### src/rtl/riscv_hs_staller.sv
// riscv_hs_staller: single-entry rdy/ack pipeline slice that injects burst and
// stall patterns on its output side, so that back-pressure can be exercised
// between any two pipeline stages. Beat order is preserved and no beat is
// ever dropped or duplicated.
//
// Ports:
//   clk          clock, rising edge
//   rstn         asynchronous active-low reset
//   mode         00 pass, 01 pseudo-random, 10 fixed pattern, 11 same as 00
//   rdy_in       upstream valid
//   ack_in       upstream accept (transfer on rdy_in && ack_in)
//   data_in      upstream data
//   rdy_out      downstream valid (transfer on rdy_out && ack_out)
//   ack_out      downstream accept
//   data_out     buffered beat
//   stall_active high while the FSM is in STALL
//   xfer_cnt     number of output transfers, wraps at 2^32
module riscv_hs_staller #(
  parameter int unsigned WIDTH     = 32,
  parameter int unsigned BURST_MIN = 0,
  parameter int unsigned BURST_MAX = 3,
  parameter int unsigned STALL_MIN = 1,
  parameter int unsigned STALL_MAX = 5,
  parameter logic [15:0] SEED      = 16'hACE1
) (
  input  logic             clk,
  input  logic             rstn,
  input  logic [1:0]       mode,
  input  logic             rdy_in,
  output logic             ack_in,
  input  logic [WIDTH-1:0] data_in,
  output logic             rdy_out,
  input  logic             ack_out,
  output logic [WIDTH-1:0] data_out,
  output logic             stall_active,
  output logic [31:0]      xfer_cnt
);

  localparam int unsigned BRANGE = BURST_MAX - BURST_MIN + 1;
  localparam int unsigned SRANGE = STALL_MAX - STALL_MIN + 1;

  typedef enum logic {RUN, STALL} state_t;

  state_t           r_state;
  logic             r_full;
  logic [WIDTH-1:0] r_data;
  logic [7:0]       r_burst;
  logic [7:0]       r_stall;
  logic [15:0]      r_lfsr;
  logic [31:0]      r_xfer;

  logic       w_in_fire, w_out_fire, w_gen, w_rand;
  logic [7:0] w_draw_b, w_draw_s;

  // Stall generation only runs in modes 01/10; 11 aliases pass-through.
  assign w_gen  = (mode == 2'b01) || (mode == 2'b10);
  assign w_rand = (mode == 2'b01);

  assign rdy_out      = r_full && (r_state == RUN);
  // A full buffer can still take a beat in the cycle it is drained.
  assign ack_in       = !r_full || (rdy_out && ack_out);
  assign w_in_fire    = rdy_in && ack_in;
  assign w_out_fire   = rdy_out && ack_out;
  assign data_out     = r_data;
  assign stall_active = (r_state == STALL);
  assign xfer_cnt     = r_xfer;

  // Low byte picks the burst, high byte the stall; both ranges inclusive.
  assign w_draw_b = w_rand ? 8'(BURST_MIN + (32'(r_lfsr[7:0])  % BRANGE)) : 8'(BURST_MAX);
  assign w_draw_s = w_rand ? 8'(STALL_MIN + (32'(r_lfsr[15:8]) % SRANGE)) : 8'(STALL_MAX);

  // Single-entry buffer and output transfer counter.
  always_ff @(posedge clk or negedge rstn) begin
    if (!rstn) begin
      r_full <= 1'b0;
      r_data <= '0;
      r_xfer <= '0;
    end else begin
      if (w_in_fire) begin
        r_data <= data_in;
        r_full <= 1'b1;
      end else if (w_out_fire) begin
        r_full <= 1'b0;
      end
      if (w_out_fire) r_xfer <= r_xfer + 32'd1;
    end
  end

  // 16-bit Galois LFSR, free-running every cycle out of reset.
  always_ff @(posedge clk or negedge rstn) begin
    if (!rstn) r_lfsr <= SEED;
    else       r_lfsr <= r_lfsr[0] ? ((r_lfsr >> 1) ^ 16'hB400) : (r_lfsr >> 1);
  end

  // Burst/stall FSM. r_burst counts remaining extra transfers in the burst,
  // r_stall counts remaining stall cycles including the current one.
  always_ff @(posedge clk or negedge rstn) begin
    if (!rstn) begin
      r_state <= RUN;
      r_burst <= 8'(BURST_MAX);
      r_stall <= '0;
    end else begin
      case (r_state)
        RUN: begin
          if (w_out_fire && w_gen) begin
            if (r_burst == 8'd0) begin
              r_state <= STALL;
              r_stall <= w_draw_s;
              r_burst <= w_draw_b;
            end else begin
              r_burst <= r_burst - 8'd1;
            end
          end
        end
        STALL: begin
          if (!w_gen) begin
            // Leaving the stall modes mid-stall restarts a full burst.
            r_state <= RUN;
            r_burst <= 8'(BURST_MAX);
          end else if (r_stall == 8'd1) begin
            r_state <= RUN;
          end else begin
            r_stall <= r_stall - 8'd1;
          end
        end
        default: r_state <= RUN;
      endcase
    end
  end

endmodule

### config.mk
export PLATFORM = ihp-sg13g2
export DESIGN_NAME = riscv_hs_staller
export DESIGN_NICKNAME = d
export VERILOG_FILES = /design/src/rtl/riscv_hs_staller.sv
export SDC_FILE = /design/constraint.sdc
export NUM_CORES = 1
export LEC_CHECK = 0
export BUFFER_PORTS_ARGS = -buffer_cell sg13g2_buf_2
export CORE_ASPECT_RATIO = 0.9
export CORE_UTILIZATION = 35
export DETAILED_ROUTE_END_ITERATION = 7
export HOLD_SLACK_MARGIN = 0.02
export PLACE_DENSITY = 0.56
export SLEW_MARGIN = 20
export SYNTH_ARGS = -nofsm -noshare
export SYNTH_HDL_FRONTEND = slang
export SYNTH_SLANG_ARGS = --single-unit
export TNS_END_PERCENT = 100
### constraint.sdc
create_clock -name clk -period 1.5 [get_ports clk]
set_input_delay 0.225 -clock clk [delete_from_list [all_inputs] [get_ports clk]]
set_output_delay 0.225 -clock clk [all_outputs]
set_load 0.05 [all_outputs]
==> results.yml, run 1 <==
setup_path:
  reg2reg_from: "xfer_cnt[2]"
  crit_required_ns: 1.67
  criticalPathCategory: "reg -> reg"
  r2r-end: "xfer_cnt[29]"
  crit_fanout: 6
  crit_arrival_ns: 1.68
  reg2reg_depth: 8
  end_kind: "flip-flop"
  r2r_setup_slack_ns: -0.006
  worstSetupStartpointType: "flip-flop"
sta:
  setup_viol: 1
  holdWs_ns: 0.100
  maxSlewViolCount: 0
  rsz0062_at_grt: "yes"
  relSlewSlack: 0.874
  period_share: 1.00
  hold_viol_final: 0
  worstMarginPinSlew_ns: 0.317
  tns_ns: -0.00609
  drv_fanout: 1
  max_freq_ghz: 0.664
  fin_skew_ns: 0.00355
  fin_ws_ns: -0.00609
  period_needed_ns: 1.51
clocking:
  cts_max_path_buffers: 2
  cts_sinks: 98
  clock_latency_ns: 0.29
  cts_max_level: 4
  cts_hold_buf: 0
  clk_pin_slew_ns: 0.03
  clock-root-buffer: "buf_8"
  cts_tree: "done"
  numCtsBuffers: 17
outcome:
  status: "finished with violations"
  violations: "max-fanout violations, negative setup slack"
floorplan:
  ios: 105
  chipWidth_um: 197
  fp-row-count: 38
  initial_core_util: 0.358
  core_area_um2: 23200
  dieArea_um2: 35800
  die_h_um: 181
  taps: 0
global_route:
  first_global_vias: 3861
  grt_pass1_wl_um: 24800
  antenna_found_initial: 0
  overflow: 0
  track_usage: 0.0586
  grt_max_degree: 17
placement:
  io_buffers: 104
  pre_cts_ws_ns: -0.0610
  place.gp.congestion: 0.484
  dp.final_hpwl_um: 12300
  placed_area_um2: 9600
power_and_ir_drop:
  internal_power_mw: 6.13
  p_clk_frac: 0.305
  swShare: 0.221
  vdd_ir_drop_max_uv: 9710
  switchingPower_mw: 1.74
  p_comb_frac: 0.164
  power_density_nw_per_um2: 734
  p_leak_nw: 849
  p_seq_frac: 0.531
detailed_routing:
  vias: 3611
  viasPerCell: 5.80
  metal3WireLength_um: 7580
  initialDrtViolationCount: 156
  drt_wl_total_um: 15800
  drt_first_pass_iters: 4
  route.layer.metal2.wl_um: 8010
  detail-route-antenna-nets: 0
  wl_metal4_um: 209
  top_layer_used: "Metal4"
  wl_per_cell_um: 25.4
  remaining_drc_errors: 0
synth:
  ys_types: 34
  yosys_warnings: 1
  seq_area_frac_synth: 0.578
  yosysTopAreaCellShare: 0.578
  synth_cells: 420
  yosys-top-cells-area: "dfrbpq_1 (58%), mux2_1 (7.6%), xnor2_1 (4.9%)"
  synth_top_area_cell: "dfrbpq_1"
  yosys_register_bits: 98
  synth_fp_nets: 458
  synthFlopType: "dfrbpq_1"
  avgSynthCellArea_um2: 19.8
  syn-cell-area_um2: 8310
worst_hold_path:
  min_from: "rdy_in"
  min_path_cells: 2
  hold_path.class: "in -> reg"
  min_to: "r_full"
final_layout:
  layout_common_cells: "buf_2 (115), dfrbpq_1 (84), buf_1 (73), mux2_1 (35), inv_1 (32)"
  area_growth_pct: 29.0
  nNetsFinal: 648
  n_fill_cell: 1384
  diodes: 0
  fin_area_um2: 10700
  register_area_um2: 4830
  drive_gt1_frac: 0.284
  final_util: 0.462
  final_common_cell: "buf_2"
  multiInputGateArea_um2: 3210
flow_run:
  maxCapViolations: 0
-- worst max-delay path, stage by stage (launching register included) --
cell and delay [ns]:
dfrbpq_2 0.19, nand3_1 0.13, nor4_2 0.23, nand2_2 0.11
nor4_2 0.22, and2_2 0.16, and2_2 0.13, nand3_1 0.11
xnor2_1 0.12
-- final cells by class --
| cell class | count | area share |
|---|---|---|
| inverter | 19 | 0.00981 |
| sequential | 98 | 0.450 |
| clock buffer | 18 | 0.0705 |
| clock inverter | 14 | 0.00711 |
| timing repair buffer | 196 | 0.163 |
| multi-input combinational | 278 | 0.299 |
-- logic make-up (layout without fill, tap and decap cells) --
family	after synthesis	count (layout)	synth area share
AO/OA/AOI/OAI	51	51	0.0617
multiplexers	35	35	0.0764
XOR/XNOR	42	42	0.0733
flip-flops	98	98	0.578
AND/OR/NAND/NOR	150	150	0.169
buffers and inverters	44	247	0.0423
-- layer usage --
metal   global-route usage  up-vias
Metal2               0.133     1650
Metal3               0.104       56
Metal1                   -     1905
Metal5                   0        -
Metal4                   0        0
-- sequential cells by signal (all words and copies together) (netlist names) --
register,cells
stall_active,1
xfer_cnt,32
r_burst,8
data_out,32
r_lfsr,16
r_full,1
r_stall,8
-- through the flow --
stage	instances	total power, mW
6_report	623	7.87
5_1_grt	623	8.15
4_1_cts	605	7.91
3_5_place_dp	572	5.49
3_3_place_gp	572	5.47
2_1_floorplan	420	5.01
-- power by group through the flow --
stage	Combinational [mW]	Clock [mW]	Sequential, mW
global route	1.38	2.55	4.22
floorplan	0.365	0	4.65
detailed placement	1.27	0	4.22
finish	1.29	2.40	4.18
CTS	1.27	2.45	4.19
global placement	1.26	0	4.21
-- synth_stat cells (2+ instances only) --
master	count
nor4_1	4
a22oi_1	9
buf_2	6
a21oi_1	11
or2_1	6
or3_1	2
o21ai_1	24
and3_1	5
or4_1	2
a221oi_1	4
a21o_1	2
buf_1	15
nand3_1	14
xnor2_1	28
nand2_1	31
nor2_1	23
mux2_1	35
nand3b_1	6
nor3_1	6
nand4_1	13
xor2_1	14
dfrbpq_1	98
nand2b_1	10
and2_1	10
nor2b_1	10
and2_2	2
buf_8	3
nor4_2	3
inv_1	19
-- worst max path at each step --
stage	startpoint	to	slack [ns]	cells past startpoint
6_report	xfer_cnt[2]	xfer_cnt[29]	-0.006	8
5_1_grt	r_lfsr[14]	r_stall[2]	-0.12	9
4_1_cts	r_lfsr[14]	r_stall[2]	0.0007	12
3_5_place_dp	ack_out	xfer_cnt[29]	-0.06	9
3_3_place_gp	r_lfsr[15]	r_stall[2]	-0.01	9
2_1_floorplan	stall_active	xfer_cnt[29]	-0.07	11
-- what timing repair did --
action	4_1_cts	5_1_grt
pin swaps	4	19
gates resized for setup	6	27
setup buffers	1	19
hold endpoints to repair	0	0
endpoints found under the setup margin	2	20
(Power assumes the default switching activity.)
==> inputs of run 2 (changes only) <==
--- a/config.mk
+++ b/config.mk
@@ -10,7 +10,7 @@
 export CORE_UTILIZATION = 35
 export DETAILED_ROUTE_END_ITERATION = 7
 export HOLD_SLACK_MARGIN = 0.02
-export PLACE_DENSITY = 0.56
+export PLACE_DENSITY = 0.54
 export SLEW_MARGIN = 20
 export SYNTH_ARGS = -nofsm -noshare
 export SYNTH_HDL_FRONTEND = slang
==> constraint.sdc (replaced) <==
create_clock -name clk -period 1.48 [get_ports clk]
set_input_delay 0.222 -clock clk [delete_from_list [all_inputs] [get_ports clk]]
set_output_delay 0.222 -clock clk [all_outputs]
set_load 0.05 [all_outputs]
==> results.yml, run 2 (synthesis gave the netlist of run 1 again) <==
setup_path:
  reg2reg_depth: 9
  worstSetupStartpointType: "flip-flop"
  reg2reg_from: "r_full"
  crit_required_ns: 1.66
  path_cells: "nand3b_1, buf_4, nor4_2, nand2_2, nor4_2, and2_2, and2_2, nand3_1, xnor2_1"
  crit_arrival_ns: 1.66
  end_kind: "flip-flop"
  critPathLaunch: "r_full"
  slowest_stage: "dfrbpq_2"
  critPathCapture: "xfer_cnt[29]"
  max_stage_delay_ns: 0.20
  criticalPathCategory: "reg -> reg"
  r2r_setup_slack_ns: -0.004
  crit_fanout: 6
  r2r-end: "xfer_cnt[29]"
global_route:
  first_global_vias: 3812
  antenna_found_initial: 0
  grt_max_degree: 17
  overflow: 0
  track_usage: 0.0583
  grt_pass1_wl_um: 24300
detailed_routing:
  initialDrtViolationCount: 248
  metal3WireLength_um: 7510
  wl_per_cell_um: 25.0
  wl_metal4_um: 240
  route.layer.metal2.wl_um: 7820
  detail-route-antenna-nets: 0
  drt_first_pass_iters: 4
  top_layer_used: "Metal4"
  drt_wl_total_um: 15600
  vias: 3609
  remaining_drc_errors: 0
  viasPerCell: 5.80
final_layout:
  nNetsFinal: 647
  area_growth_pct: 28.2
  layout_common_cells: "buf_2 (121), dfrbpq_1 (84), buf_1 (69), mux2_1 (35), inv_1 (33)"
  drive_gt1_frac: 0.283
  final_common_cell: "buf_2"
  diodes: 0
floorplan:
  fp-row-count: 38
  die_h_um: 181
  taps: 0
  chipWidth_um: 197
  dieArea_um2: 35800
  ios: 105
  core_area_um2: 23200
  initial_core_util: 0.358
sta:
  fin_skew_ns: 0.00361
  period_needed_ns: 1.48
  period_share: 1.00
  worstMarginPinSlew_ns: 0.294
  drv_fanout: 1
  rsz0062_at_grt: "yes"
  holdWs_ns: 0.103
  setup_viol: 1
  relSlewSlack: 0.883
  maxSlewViolCount: 0
  fin_ws_ns: -0.00431
  tns_ns: -0.00431
  max_freq_ghz: 0.674
  hold_viol_final: 0
outcome:
  violations: "max-fanout violations, negative setup slack"
  status: "finished with violations"
clocking:
  cts_tree: "done"
  clock-root-buffer: "buf_8"
  cts_sinks: 98
  clock_latency_ns: 0.29
  cts_hold_buf: 0
  cts_max_path_buffers: 2
  numCtsBuffers: 17
  cts_max_level: 4
  clk_pin_slew_ns: 0.03
worst_hold_path:
  hold_path.class: "in -> reg"
placement:
  io_buffers: 104
  place.gp.congestion: 0.466
  dp.final_hpwl_um: 12000
flow_run:
  maxCapViolations: 0
power_and_ir_drop:
  power_density_nw_per_um2: 748
  p_leak_nw: 856
  vdd_ir_drop_max_uv: 7840
==> run 2: changes by cell type in the layout (fill, tap and decap cells not counted), moves of 2 or more <==
| cell | before | now |
|---|---|---|
| nor2b_1 | 5 | 7 |
| buf_1 | 73 | 69 |
| buf_2 | 115 | 121 |
| nor2b_2 | 5 | 3 |
| buf_8 | 7 | 4 |
==> run 2: routing by layer <==
layer / track usage / up-vias
Metal1: - / 1906
Metal2: 0.134 / 1651
Metal3: 0.102 / 52
Metal4: 0 / 0
Metal5: 0 / -
==> run 2: power breakdown <==
part           internal (mW)  switching, mW
Combinational          0.453          0.798
Sequential              4.08          0.175
Clock                   1.65          0.811
==> run 2: worst min path at each step <==
| stage | start | end | slack (ns) | cells after the start |
|---|---|---|---|---|
| final | rdy_in | r_full | 0.10 | 2 |
| after global routing | data_in[6] | data_out[6] | 0.08 | 2 |
| after CTS | data_in[5] | data_out[5] | 0.09 | 2 |
| after detailed placement | r_lfsr[3] | r_lfsr[2] | 0.19 | 0 |
| after global placement | r_lfsr[4] | r_lfsr[3] | 0.19 | 0 |
| after floorplan | r_lfsr[2] | r_lfsr[1] | 0.18 | 0 |
==> run 2: critical path, delay by kind of cell (launching register included) <==
family / cells / cell delay [ns]
xor+xnor: 1 / 0.10
simple gates: 7 / 0.97
flops: 1 / 0.20
buf+inv: 1 / 0.11
==> run 2: layout make-up <==
| cell class | count | area [µm²] |
|---|---|---|
| fill | 1375 | 12600 |
| sequential | 98 | 4830 |
| multi-input combinational | 278 | 3190 |
| timing repair buffer | 195 | 1710 |
| clock buffer | 18 | 757 |
| inverter | 19 | 103 |
| clock inverter | 14 | 76.2 |
==> run 2: what timing repair did <==
item	CTS	global route
setup buffers	1	14
endpoints found under the setup margin	2	23
pin swaps	2	23
resized for setup	5	24
==> run 2: per-stage QoR <==
step / instance area, µm² / util / setup WS (ns) / std cells / power, mW
floorplan: 8330 / - / -0.0869 / 420 / 5.08
global placement: 9610 / 0.414 / -0.0569 / 575 / 5.53
detailed placement: 9610 / 0.414 / -0.0697 / 575 / 5.54
CTS: 10500 / 0.450 / 0.000424 / 608 / 8.04
global route: 10700 / 0.459 / -0.120 / 622 / 8.26
finish: 10700 / 0.459 / -0.00431 / 622 / 7.97
